### src/rtl/imm_pkg.sv
// Immediate format codes and legal range limits.
// Shared by the encoder and the immediate extender.
package imm_pkg;

  typedef enum logic [2:0] {
    IMM_I = 3'b000,
    IMM_S = 3'b001,
    IMM_B = 3'b010,
    IMM_U = 3'b011,
    IMM_J = 3'b100
  } imm_src_e;

  localparam int signed IS_MIN = -2048;
  localparam int signed IS_MAX = 2047;
  localparam int signed B_MIN  = -4096;
  localparam int signed B_MAX  = 4094;
  localparam int signed J_MIN  = -1048576;
  localparam int signed J_MAX  = 1048574;

endpackage

### src/rtl/imm_encoder_if.sv
// Request/response bundle of the immediate encoder.
// master drives requests and Ready_i, slave is the encoder.
interface imm_encoder_if #(
  parameter int DATAWIDTH = 32
);

  logic [2:0]           ImmSrc_i;
  logic [DATAWIDTH-1:0] Imm_i;
  logic [DATAWIDTH-1:0] Base_i;
  logic                 Valid_i;
  logic                 Ready_o;
  logic [DATAWIDTH-1:0] Instr_o;
  logic                 Err_o;
  logic                 Valid_o;
  logic                 Ready_i;

  modport master (
    output ImmSrc_i, Imm_i, Base_i,
    output Valid_i, Ready_i,
    input  Ready_o, Instr_o,
    input  Err_o, Valid_o
  );

  modport slave (
    input  ImmSrc_i, Imm_i, Base_i,
    input  Valid_i, Ready_i,
    output Ready_o, Instr_o,
    output Err_o, Valid_o
  );

endinterface

### src/rtl/imm_range_check.sv
// Flags immediates that do not fit the format,
// are misaligned, or use an illegal format code.
module imm_range_check
  import imm_pkg::*;
#(
  parameter int DATAWIDTH = 32
) (
  input  logic [2:0]           src,
  input  logic [DATAWIDTH-1:0] imm,
  output logic                 err
);

  logic signed [DATAWIDTH-1:0] simm;

  assign simm = $signed(imm);

  // per-format range and alignment test
  always_comb begin
    err = 1'b1;
    unique case (1'b1)
      (src == IMM_I),
      (src == IMM_S):
        err = (simm < IS_MIN) || (simm > IS_MAX);
      (src == IMM_B):
        err = (simm < B_MIN) || (simm > B_MAX)
              || imm[0];
      (src == IMM_U):
        err = |imm[11:0];
      (src == IMM_J):
        err = (simm < J_MIN) || (simm > J_MAX)
              || imm[0];
      default:
        err = 1'b1;
    endcase
  end

endmodule

### src/rtl/imm_encoder.sv
// Two-stage immediate packer: S1 latches request and
// range flag, S2 holds the packed instruction.
module imm_encoder
  import imm_pkg::*;
#(
  parameter int DATAWIDTH = 32
) (
  input  logic        clk_i,
  input  logic        rst_n_i,
  imm_encoder_if.slave bus,
  output logic [15:0] EncCount_o,
  output logic [7:0]  ErrCount_o
);

  logic                 s1_valid;
  logic [2:0]           s1_src;
  logic [DATAWIDTH-1:0] s1_imm;
  logic [DATAWIDTH-1:0] s1_base;
  logic                 s1_err;

  logic                 s2_valid;
  logic [DATAWIDTH-1:0] s2_instr;
  logic                 s2_err;

  logic                 chk_err;
  logic [DATAWIDTH-1:0] packed_instr;
  logic                 in_xfer;
  logic                 out_xfer;
  logic                 s2_load;
  logic                 ready;

  imm_range_check #(
    .DATAWIDTH (DATAWIDTH)
  ) u_range (
    .src (bus.ImmSrc_i),
    .imm (bus.Imm_i),
    .err (chk_err)
  );

  assign out_xfer = s2_valid && bus.Ready_i;
  assign s2_load  = s1_valid
                    && (!s2_valid || bus.Ready_i);
  assign ready    = !s1_valid || s2_load;
  assign in_xfer  = bus.Valid_i && ready;

  assign bus.Ready_o = ready;
  assign bus.Valid_o = s2_valid;
  assign bus.Instr_o = s2_instr;
  assign bus.Err_o   = s2_err;

  // stage 1: capture request and its range flag
  always_ff @(posedge clk_i or negedge rst_n_i) begin
    if (!rst_n_i) begin
      s1_valid <= 1'b0;
      s1_src   <= '0;
      s1_imm   <= '0;
      s1_base  <= '0;
      s1_err   <= 1'b0;
    end else if (in_xfer) begin
      s1_valid <= 1'b1;
      s1_src   <= bus.ImmSrc_i;
      s1_imm   <= bus.Imm_i;
      s1_base  <= bus.Base_i;
      s1_err   <= chk_err;
    end else if (s2_load) begin
      s1_valid <= 1'b0;
    end
  end

  // scatter immediate bits into the base word
  always_comb begin
    packed_instr = s1_base;
    unique case (1'b1)
      (s1_src == IMM_I): begin
        packed_instr[31:20] = s1_imm[11:0];
      end
      (s1_src == IMM_S): begin
        packed_instr[31:25] = s1_imm[11:5];
        packed_instr[11:7]  = s1_imm[4:0];
      end
      (s1_src == IMM_B): begin
        packed_instr[31]    = s1_imm[12];
        packed_instr[7]     = s1_imm[11];
        packed_instr[30:25] = s1_imm[10:5];
        packed_instr[11:8]  = s1_imm[4:1];
      end
      (s1_src == IMM_U): begin
        packed_instr[31:12] = s1_imm[31:12];
      end
      (s1_src == IMM_J): begin
        packed_instr[31]    = s1_imm[20];
        packed_instr[30:21] = s1_imm[10:1];
        packed_instr[20]    = s1_imm[11];
        packed_instr[19:12] = s1_imm[19:12];
      end
      default: begin
        packed_instr = s1_base;
      end
    endcase
  end

  // stage 2: hold result until downstream takes it
  always_ff @(posedge clk_i or negedge rst_n_i) begin
    if (!rst_n_i) begin
      s2_valid <= 1'b0;
      s2_instr <= '0;
      s2_err   <= 1'b0;
    end else if (s2_load) begin
      s2_valid <= 1'b1;
      s2_instr <= packed_instr;
      s2_err   <= s1_err;
    end else if (out_xfer) begin
      s2_valid <= 1'b0;
    end
  end

  // count completed transfers and errored ones
  always_ff @(posedge clk_i or negedge rst_n_i) begin
    if (!rst_n_i) begin
      EncCount_o <= '0;
      ErrCount_o <= '0;
    end else if (out_xfer) begin
      EncCount_o <= EncCount_o + 16'd1;
      if (s2_err && (ErrCount_o != 8'hFF))
        ErrCount_o <= ErrCount_o + 8'd1;
    end
  end

endmodule

### src/flat_wrapper.sv
// flat-port wrapper written by rule: the top's interface ports become plain ports
module imm_encoder_flat import imm_pkg::*;
#(
  parameter int DATAWIDTH = 32
)
  (clk_i, rst_n_i, EncCount_o, ErrCount_o, bus_ImmSrc_i, bus_Imm_i, bus_Base_i, bus_Valid_i, bus_Ready_i, bus_Ready_o, bus_Instr_o, bus_Err_o, bus_Valid_o);
  imm_encoder_if #(.DATAWIDTH(DATAWIDTH)) bus_i ();
  input  logic clk_i;
  input  logic rst_n_i;
  output logic [15:0] EncCount_o;
  output logic [7:0] ErrCount_o;
  input wire logic [$bits(bus_i.ImmSrc_i)-1:0] bus_ImmSrc_i;
  input wire logic [$bits(bus_i.Imm_i)-1:0] bus_Imm_i;
  input wire logic [$bits(bus_i.Base_i)-1:0] bus_Base_i;
  input wire logic [$bits(bus_i.Valid_i)-1:0] bus_Valid_i;
  input wire logic [$bits(bus_i.Ready_i)-1:0] bus_Ready_i;
  output wire logic [$bits(bus_i.Ready_o)-1:0] bus_Ready_o;
  output wire logic [$bits(bus_i.Instr_o)-1:0] bus_Instr_o;
  output wire logic [$bits(bus_i.Err_o)-1:0] bus_Err_o;
  output wire logic [$bits(bus_i.Valid_o)-1:0] bus_Valid_o;
  assign bus_i.ImmSrc_i = bus_ImmSrc_i;
  assign bus_i.Imm_i = bus_Imm_i;
  assign bus_i.Base_i = bus_Base_i;
  assign bus_i.Valid_i = bus_Valid_i;
  assign bus_i.Ready_i = bus_Ready_i;
  assign bus_Ready_o = bus_i.Ready_o;
  assign bus_Instr_o = bus_i.Instr_o;
  assign bus_Err_o = bus_i.Err_o;
  assign bus_Valid_o = bus_i.Valid_o;
  imm_encoder #(.DATAWIDTH(DATAWIDTH)) u_core (.clk_i(clk_i), .rst_n_i(rst_n_i), .bus(bus_i), .EncCount_o(EncCount_o), .ErrCount_o(ErrCount_o));
endmodule
### config.mk
export PLATFORM = ihp-sg13g2
export DESIGN_NAME = imm_encoder_flat
export DESIGN_NICKNAME = d
export VERILOG_FILES = /design/src/rtl/imm_pkg.sv /design/src/rtl/imm_encoder_if.sv /design/src/rtl/imm_range_check.sv /design/src/rtl/imm_encoder.sv /design/src/flat_wrapper.sv
export SDC_FILE = /design/constraint.sdc
export NUM_CORES = 1
export LEC_CHECK = 0
export BUFFER_PORTS_ARGS = -buffer_cell sg13g2_buf_4
export CAP_MARGIN = 10
export CORE_MARGIN = 20
export CORE_UTILIZATION = 50
export CTS_CLUSTER_SIZE = 4
export DETAILED_ROUTE_END_ITERATION = 7
export PLACE_DENSITY = 0.83
export RECOVER_POWER = 50
export SLEW_MARGIN = 20
export SYNTH_ARGS = -nofsm -noshare
export SYNTH_HDL_FRONTEND = slang
export SYNTH_SLANG_ARGS = --single-unit
### constraint.sdc
create_clock -name clk_i -period 1.4 [get_ports clk_i]
set_input_delay 0.28 -clock clk_i [delete_from_list [all_inputs] [get_ports clk_i]]
set_output_delay 0.28 -clock clk_i [all_outputs]
set_load 0.005 [all_outputs]
==> flow_summary_export.csv, run 1 <==
group,metric,value,unit
floorplan,die_y,184,microns
detailed_routing,vias,4261,
global_route,antenna_found_initial,0,
sta,setup_tns,0,ns
final_layout,synthToLayoutAreaGrowth,34.7,%
sta,setup_violations,0,
outcome,status,"finished, violations left",
clock_tree,cts_buffers,49,
clock_tree,clk_latency,0.36,ns
placement,place_ws,0.0469,ns
power_and_ir_drop,p_leak,0.521,uW
floorplan,io_pins,130,
detailed_routing,drt-wirelength-per-cell,31.4,microns
synthesis,yosysSeqAreaShare,59.7,%
global_route,grt_max_degree,17,
synthesis,syn-instance-count,464,
detailed_routing,drt_pass1_iterations,4,
synthesis,synth-warning-count,1,
clock_tree,cts_hold_buf,0,
synthesis,synth_top_area_share,59.7,%
synthesis,ys_ff_latch,127,
sta,whs,0.0896,ns
detailed_routing,drt_iter0_markers,238,
power_and_ir_drop,max-vdd-ir-drop,13900,uV
floorplan,die_area,34000,sq um
sta,relSlewSlack,87.7,%
floorplan,core_region_area,20100,sq um
setup_path,endpoint_kind,"flip-flop",
global_route,grtUsageTotal,8.46,%
setup_path,critPathLaunchType,"flip-flop",
clock_tree,htreeDepth,5,
sta,hold_viol_final,0,
clock_tree,cts.sinks,127,
synthesis,ys.flop_type,"dfrbpq_1",
global_route,grt_overflow,0,
global_route,grt_pass1_wl,32400,microns
sta,maxClockFrequency,776,MHz
synthesis,synth.area.top_cells,"dfrbpq_1 (60%), mux2_1 (19%), xnor2_1 (2.5%), o21ai_1 (2.1%), nand3_1 (1.8%)",
setup_path,crit_required,1.63,ns
synthesis,synth_top_cells_by_count,"dfrbpq_1 (127), mux2_1 (112), o21ai_1 (24)",
clock_tree,cts_root_buffer,"buf_8",
sta,drv_fanout,1,
setup_path,startpoint,"u_core.bus.Valid_o$_DFFE_PN0P_",
detailed_routing,post_drt_via_cell_ratio,6.34,
clock_tree,cts_buffer_depth,3,
floorplan,die_w,184,microns
sta,finalMaxSlewViolations,0,
flow_run,drv_cap,0,
floorplan,rows,37,
clock_tree,postCtsResizedCells,0,
outcome,violations,"fanout limit",
sta,min_period,1.29,ns
setup_path,rr_startpoint,"u_core.bus.Valid_o$_DFFE_PN0P_",
synthesis,synth.most_common_cell,"dfrbpq_1",
power_and_ir_drop,finalPower,12700,uW
sta,worst_slew_pin_slew,0.309,ns
synthesis,synth_area_per_cell,22.5,sq um
global_route,grt_pass1_vias,4580,
placement,port_buffers,129,
final_layout,drive_above_1_share,25.4,%
final_layout,final_net_count,744,
sta,fin_crit_sh,92.0,%
setup_path,crit_arrival,1.52,ns
placement,hpwl,16300,microns
sta,skew,0.00780,ns
clock_tree,cts_setup_buffers,0,
worst_hold_path,hold_class,"primary input to flip-flop",
synthesis,ys_types,30,
setup_path,crit_fanout,7,
synthesis,synth_nets,535,
synthesis,yosysTopAreaCell,"dfrbpq_1",
clock_tree,clk_pin_slew,0.02,ns
clock_tree,cts_tree,"done",
worst_hold_path,holdCritStartpoint,"bus_Valid_i",
floorplan,tap_cells,0,
floorplan,initial_core_util,51.8,%
sta,setup_ws,0.112,ns
sta,rsz0062_at_grt,"false",
power_and_ir_drop,power_density,904,nW/um^2
detailed_routing,antenna_left,0,
detailed_routing,finalWirelength,21100,microns
detailed_routing,drc,0,
setup_path,crit_type,"flip-flop to flip-flop",
placement,gp_congestion,0.565,
final_layout,diodes,0,
synthesis,syn_area,10400,sq um
## cells by family after synthesis
family,count (synthesis),synth area share [%]
flip-flops,127,59.7
AND/OR/NAND/NOR,119,10.5
multiplexers,112,19.5
AO/OA/AOI/OAI,46,4.38
buffers and inverters,36,2.63
XOR/XNOR,24,3.34
## worst max-delay path, stage by stage, from the launching register on
cell      delay (ns)
dfrbpq_1        0.26
and4_1          0.24
and4_2          0.23
nand4_1         0.21
nor2_1          0.12
xnor2_1         0.11
## registers in the layout (all words and copies together), names as in the netlist
signal	cells
u_core.bus.Instr_o	32
u_core.s1_base	32
u_core.s1_imm	32
u_core.EncCount_o	16
u_core.ErrCount_o	8
u_core.s1_src	3
u_core.bus.Err_o	1
u_core.bus.Valid_o	1
u_core.s1_err	1
u_core.s1_valid	1
## placed cells by master, fill, tap and decap left out, drive strengths merged, types with 2 or more instances in the layout
cell         synthesis  layout
nor4                 6       6
dlygate4sd2          0      20
a22oi               10      10
nor2b                5       5
and4                 3       3
nor2                23      23
a21oi                7       7
o21ai               24      24
xnor2               18      18
buf                 26     213
nor3                 9       9
a21o                 3       3
xor2                 6       6
or2                  2       2
nand2b              12      12
nand4               13      13
nand2               18      18
a221oi               2       2
or4                  3       3
mux2               112     112
inv                 10      11
dfrbpq             127     127
nand3               21      21
## path summary, 6_finish.rpt
path | end | slack (ns) | cells past startpoint
worst max-delay path | u_core.EncCount_o[14]$_DFFE_PN0P_ | 0.11 | 5
worst min-delay path | u_core.s1_valid$_DFFE_PN0P_ | 0.09 | 2
worst max register to register | u_core.EncCount_o[14]$_DFFE_PN0P_ | 0.11 | 5
worst min register to register | u_core.EncCount_o[15]$_DFFE_PN0P_ | 0.27 | 1
max in group asynchronous | u_core.s1_imm[6]$_DFFE_PN0P_ | 0.58 | 3
min in group asynchronous | u_core.s1_base[31]$_DFFE_PN0P_ | 0.42 | 2
## layout make-up
type,count,area [sq um]
clock buffer,49,1500
clock inverter,1,5.44
fill,823,6090
inverter,10,54.4
multi-input combinational,301,3930
sequential,127,6220
timing repair buffer,184,2330
## per-layer routing
layer | wire [microns] | GRT usage (%) | part of all wire [%]
Metal2 | 10600 | 20.0 | 50
Metal3 | 9990 | 14.3 | 47
Metal4 | 499 | 0.174 | 2.4
Metal5 | 0 | 0 | 0
## power breakdown
group,internal [uW],switching (uW)
clock,3380,1330
sequential,5850,369
combinational,1110,659
## per-stage QoR
step	util, %	cells	cell area, sq um
5_1_grt	69.7	672	14000
3_5_place_dp	62.4	622	12600
6_report	69.7	672	14000
2_1_floorplan	-	464	10400
3_3_place_gp	62.4	622	12600
4_1_cts	69.9	672	14100
(Power assumes the default switching activity.)
==> inputs of run 2 (changes only) <==
--- a/config.mk
+++ b/config.mk
@@ -10,6 +10,7 @@
 export CORE_MARGIN = 20
-export CORE_UTILIZATION = 50
+export CORE_UTILIZATION = 55
 export CTS_CLUSTER_SIZE = 4
 export DETAILED_ROUTE_END_ITERATION = 7
-export PLACE_DENSITY = 0.83
+export MAX_ROUTING_LAYER = Metal4
+export PLACE_DENSITY = 0.89
 export RECOVER_POWER = 50
==> constraint.sdc (replaced) <==
create_clock -name clk_i -period 1.4 [get_ports clk_i]
set_input_delay 0.14 -clock clk_i [delete_from_list [all_inputs] [get_ports clk_i]]
set_output_delay 0.14 -clock clk_i [all_outputs]
set_load 0.005 [all_outputs]
==> flow_summary_export.csv, run 2 (same netlist as run 1, synthesis figures left out) <==
group,metric,value,unit
detailed_routing,antenna_left,0,
global_route,antenna_found_initial,0,
clock_tree,cts_root_buffer,"buf_4",
detailed_routing,wl_metal3,10700,microns
sta,setup_violations,0,
power_and_ir_drop,power_density,753,nW/um^2
sta,skew,0.0215,ns
clock_tree,cts_buffer_depth,3,
clock_tree,cts.sinks,127,
floorplan,die_y,178,microns
final_layout,final_common_cell,"buf_4",
placement,hpwl,16300,microns
global_route,grt_pass1_vias,4938,
final_layout,final_net_count,816,
clock_tree,cts_buffers,49,
sta,worst_slew_pin_slew,0.304,ns
final_layout,fillers,599,
sta,hold_viol_final,0,
placement,gp_congestion,0.695,
floorplan,core_region_area,18200,sq um
sta,rsz0062_at_grt,"false",
clock_tree,clk_latency,0.44,ns
outcome,status,"finished, violations left",
global_route,grtUsageTotal,14.8,%
clock_tree,cts_tree,"done",
clock_tree,htreeDepth,5,
detailed_routing,drc,0,
setup_path,crit_fanout,7,
detailed_routing,metal2_length,13200,microns
sta,relSlewSlack,87.9,%
detailed_routing,route.metal4.wl,785,microns
setup_path,endpoint_kind,"flip-flop",
setup_path,critPathSlowestCell,"and4_1",
sta,maxClockFrequency,761,MHz
placement,port_buffers,129,
detailed_routing,post_drt_via_cell_ratio,6.39,
sta,min_period,1.31,ns
worst_hold_path,hold_class,"primary input to async pin",
detailed_routing,finalWirelength,24700,microns
detailed_routing,drt-wirelength-per-cell,33.2,microns
setup_path,path_cells,"and4_1 -> and4_2 -> nand4_1 -> nor3_2 -> xor2_1",
floorplan,rows,35,
floorplan,io_pins,130,
detailed_routing,vias,4754,
detailed_routing,drt_iter0_markers,309,
floorplan,tap_cells,0,
final_layout,diodes,0,
final_layout,drive_above_1_share,22.4,%
setup_path,crit_required,1.69,ns
final_layout,layout_common_cells,"buf_4 (142), dfrbpq_1 (127), mux2_1 (112)",
setup_path,crit_type,"flip-flop to flip-flop",
global_route,grt_max_degree,17,
global_route,grt_pass1_wl,37400,microns
final_layout,synthToLayoutAreaGrowth,39.4,%
final_layout,final_core_util,80.0,%
detailed_routing,drt_pass1_iterations,4,
floorplan,die_w,178,microns
floorplan,die_area,31600,sq um
power_and_ir_drop,max-vdd-ir-drop,12300,uV
sta,finalMaxSlewViolations,0,
power_and_ir_drop,finalPower,10900,uW
clock_tree,cts_setup_buffers,0,
outcome,violations,"fanout limit",
flow_run,drv_cap,0,
setup_path,critPathLaunchType,"flip-flop",
setup_path,crit_path_max_incr_delay,0.25,ns
clock_tree,clk_pin_slew,0.04,ns
setup_path,crit_arrival,1.61,ns
sta,fin_crit_sh,93.9,%
global_route,grt_overflow,0,
sta,setup_tns,0,ns
setup_path,crit_buf_inv,0,
sta,drv_fanout,1,
setup_path,cp_top_family,"simple AND/OR/NAND/NOR gates",
floorplan,initial_core_util,57.4,%
power_and_ir_drop,p_leak,0.381,uW
[run 2: cell count changes in the layout (fill, tap and decap cells not counted)]
cell and delta:
buf_1 +11, buf_16 -16, buf_2 -6, buf_4 +34, buf_8 -16, dlygate4sd2_1 -5, dlygate4sd3_1 +70
[run 2: power by group]
group / switching, uW / internal (uW) / total (uW)
Combinational: 731 / 1200 / 1930
Clock: 1080 / 1700 / 2780
Sequential: 401 / 5830 / 6240
[run 2: final cells by class]
type                    count  area (sq um)  share of cell area, %
clock buffers              49           856                   5.89
multi-input cells         301          3930                   27.0
flip-flops and latches    127          6220                   42.8
clock inverters             1          5.44                 0.0375
repair buffers            256          3460                   23.8
inverters                  10          54.4                  0.375
[run 2: final timing paths]
path,from,to,slack (ns),cells after the start
worst min-delay path,rst_n_i,u_core.bus.Instr_o[15]$_DFFE_PN0P_,0.19,2
worst max register to register,u_core.bus.Valid_o$_DFFE_PN0P_,u_core.EncCount_o[15]$_DFFE_PN0P_,0.09,5
worst max-delay path,u_core.bus.Valid_o$_DFFE_PN0P_,u_core.EncCount_o[15]$_DFFE_PN0P_,0.09,5
worst min register to register,u_core.EncCount_o[15]$_DFFE_PN0P_,u_core.EncCount_o[15]$_DFFE_PN0P_,0.28,1
min in group clk_i,u_core.EncCount_o[15]$_DFFE_PN0P_,u_core.EncCount_o[15]$_DFFE_PN0P_,0.28,1
max in group asynchronous,rst_n_i,u_core.EncCount_o[0]$_DFFE_PN0P_,0.84,3
[run 2: per-layer routing]
layer,GRT usage (%),vias to the layer above,part of all wire [%]
Metal1,-,2326,-
Metal5,-,-,0
Metal4,0.333,0,3.2
Metal3,16.0,158,43
Metal2,27.5,2270,53
[run 2: timing repair]
item / in CTS / in global routing
gates resized for setup: 0 / 0
hold buffers: 70 / 0
endpoints found under the hold margin: 71 / 0
[run 2: stage by stage]
| stage | instance area, sq um | cells | hold WS (ns) | setup WS, ns |
|---|---|---|---|---|
| floorplan | 10400 | 464 | 0.237 | 0.192 |
| global placement | 12600 | 624 | 0.273 | 0.161 |
| detailed placement | 12600 | 624 | 0.274 | 0.120 |
| CTS | 14600 | 744 | 0.0529 | 0.0848 |
| global route | 14500 | 744 | 0.204 | 0.00899 |
| finish | 14500 | 744 | 0.192 | 0.0856 |
==> inputs of run 3 (changes only) <==
Settings changed: PLACE_DENSITY 0.89 to 0.79.
==> flow_summary_export.csv, run 3 (same netlist as run 1, synthesis figures left out) <==
group,metric,value,unit
clock_tree,clk_latency,0.43,ns
sta,worst_slew_pin_slew,0.344,ns
setup_path,crit_type,"flip-flop to flip-flop",
sta,setup_violations,0,
clock_tree,htreeDepth,5,
detailed_routing,route.metal4.wl,835,microns
sta,finalMaxSlewViolations,0,
power_and_ir_drop,p_clk_share,25.1,%
setup_path,crit_path_max_incr_delay,0.25,ns
outcome,violations,"fanout limit",
detailed_routing,drt_iter0_markers,219,
floorplan,die_y,178,microns
sta,setup_ws,0.117,ns
sta,relSlewSlack,86.3,%
clock_tree,cts.sinks,127,
sta,maxClockFrequency,780,MHz
power_and_ir_drop,pwr-share-seq,57.4,%
power_and_ir_drop,p_leak,0.376,uW
detailed_routing,wl_metal3,10100,microns
flow_run,drv_cap,0,
placement,gp_congestion,0.690,
final_layout,drive_above_1_share,22.6,%
power_and_ir_drop,finalPower,10800,uW
detailed_routing,drc,0,
detailed_routing,top_layer_used,"Metal4",
detailed_routing,drt_pass1_iterations,4,
placement,placed_cell_area,12600,sq um
placement,place_inst,624,
detailed_routing,vias,4566,
power_and_ir_drop,p_sw,2090,uW
final_layout,layout_common_cells,"buf_4 (140), dfrbpq_1 (127), mux2_1 (112)",
floorplan,die_w,178,microns
detailed_routing,antenna_left,0,
global_route,antenna_found_initial,0,
sta,setup_tns,0,ns
sta,drv_fanout,1,
setup_path,crit_fanout,5,
final_layout,fin_cells,747,
sta,fin_crit_sh,91.6,%
power_and_ir_drop,internal_power,8740,uW
floorplan,rows,35,
clock_tree,clk_pin_slew,0.03,ns
placement,port_buffers,129,
setup_path,cp_top_family,"simple AND/OR/NAND/NOR gates",
setup_path,crit_arrival,1.58,ns
detailed_routing,post_drt_via_cell_ratio,6.11,
global_route,grtUsageTotal,14.0,%
final_layout,final_common_cell,"buf_4",
setup_path,critPathLaunchType,"flip-flop",
clock_tree,cts_root_buffer,"buf_4",
clock_tree,cts_tree,"done",
placement,hpwl,15900,microns
power_and_ir_drop,comb_power_share,17.5,%
setup_path,startpoint,"u_core.bus.Valid_o$_DFFE_PN0P_",
power_and_ir_drop,power_density,743,nW/um^2
sta,skew,0.00833,ns
setup_path,crit_required,1.70,ns
global_route,grt_pass1_wl,35800,microns
detailed_routing,metal2_length,12500,microns
worst_hold_path,hold_class,"primary input to async pin",
floorplan,io_pins,130,
power_and_ir_drop,p_sw_share,19.3,%
floorplan,tap_cells,0,
global_route,grt_max_degree,17,
clock_tree,cts_buffers,49,
clock_tree,postCtsResizedCells,0,
global_route,grt_pass1_vias,4965,
floorplan,initial_core_util,57.4,%
clock_tree,cts_buffer_depth,3,
sta,hold_viol_final,0,
setup_path,crit_buf_inv,0,
setup_path,rr_startpoint,"u_core.bus.Valid_o$_DFFE_PN0P_",
final_layout,diodes,0,
floorplan,core_region_area,18200,sq um
global_route,grt_overflow,0,
final_layout,stdcell_area,14600,sq um
setup_path,critPathSlowestCell,"and4_1",
final_layout,synthToLayoutAreaGrowth,39.8,%
power_and_ir_drop,max-vdd-ir-drop,16800,uV
final_layout,final_net_count,819,
detailed_routing,drt-wirelength-per-cell,31.3,microns
detailed_routing,finalWirelength,23400,microns
placement,place_ws,0.118,ns
sta,min_period,1.28,ns
setup_path,path_cells,"and4_1 -> and4_2 -> nand4_1 -> nor3_2 -> xor2_1",
floorplan,die_area,31600,sq um
outcome,status,"finished, violations left",
sta,rsz0062_at_grt,"false",
setup_path,endpoint_kind,"flip-flop",
[run 3: cell count changes in the layout (fill, tap and decap cells not counted), sizes merged]
cell | before | now
dlygate4sd2 | 15 | 19
buf | 220 | 219
[run 3: layout make-up]
type / instances / area, sq um
sequential: 127 / 6220
multi-input combinational: 301 / 3930
fill: 594 / 3590
timing repair buffer: 259 / 3510
clock buffer: 49 / 856
inverter: 10 / 54.4
clock inverter: 1 / 5.44
[run 3: power by group through the flow]
stage	combinational, uW	sequential, uW	clock (uW)
floorplan	862	6140	0
global placement	1780	6240	0
detailed placement	1810	6260	0
CTS	1950	6230	2710
global route	2070	6280	2900
finish	1900	6210	2710
[run 3: worst reg2reg max path, delay by kind of cell (launching register included)]
family / cells / stage delay, ns
xor+xnor: 1 / 0.12
flops: 1 / 0.22
simple gates: 4 / 0.83
[run 3: path summary, 6_finish.rpt]
check | to | slack (ns) | depth (start not counted)
max | u_core.EncCount_o[15]$_DFFE_PN0P_ | 0.12 | 5
min | u_core.s1_src[2]$_DFFE_PN0P_ | 0.20 | 2
max reg2reg | u_core.EncCount_o[15]$_DFFE_PN0P_ | 0.12 | 5
min reg2reg | u_core.EncCount_o[15]$_DFFE_PN0P_ | 0.28 | 1
max in group asynchronous | u_core.s1_imm[10]$_DFFE_PN0P_ | 0.87 | 3
min in group clk_i | u_core.EncCount_o[15]$_DFFE_PN0P_ | 0.28 | 1
[run 3: through the flow]
stage	hold slack, ns	util, %
finish	0.197	80.2
global route	0.195	80.2
CTS	0.0794	80.3
detailed placement	0.274	69.3
global placement	0.273	69.3
floorplan	0.237	-
[run 3: per-layer routing]
layer | GRT usage (%) | vias up
Metal1 | - | 2336
Metal5 | - | -
Metal2 | 25.8 | 2111
Metal3 | 15.3 | 119
Metal4 | 0.463 | 0
[run 3: repair_timing]
action / in CTS / in global routing
hold endpoints to repair: 71 / 0
setup buffers: 0 / 3
setup endpoints to repair: 0 / 11
hold buffers: 70 / 0
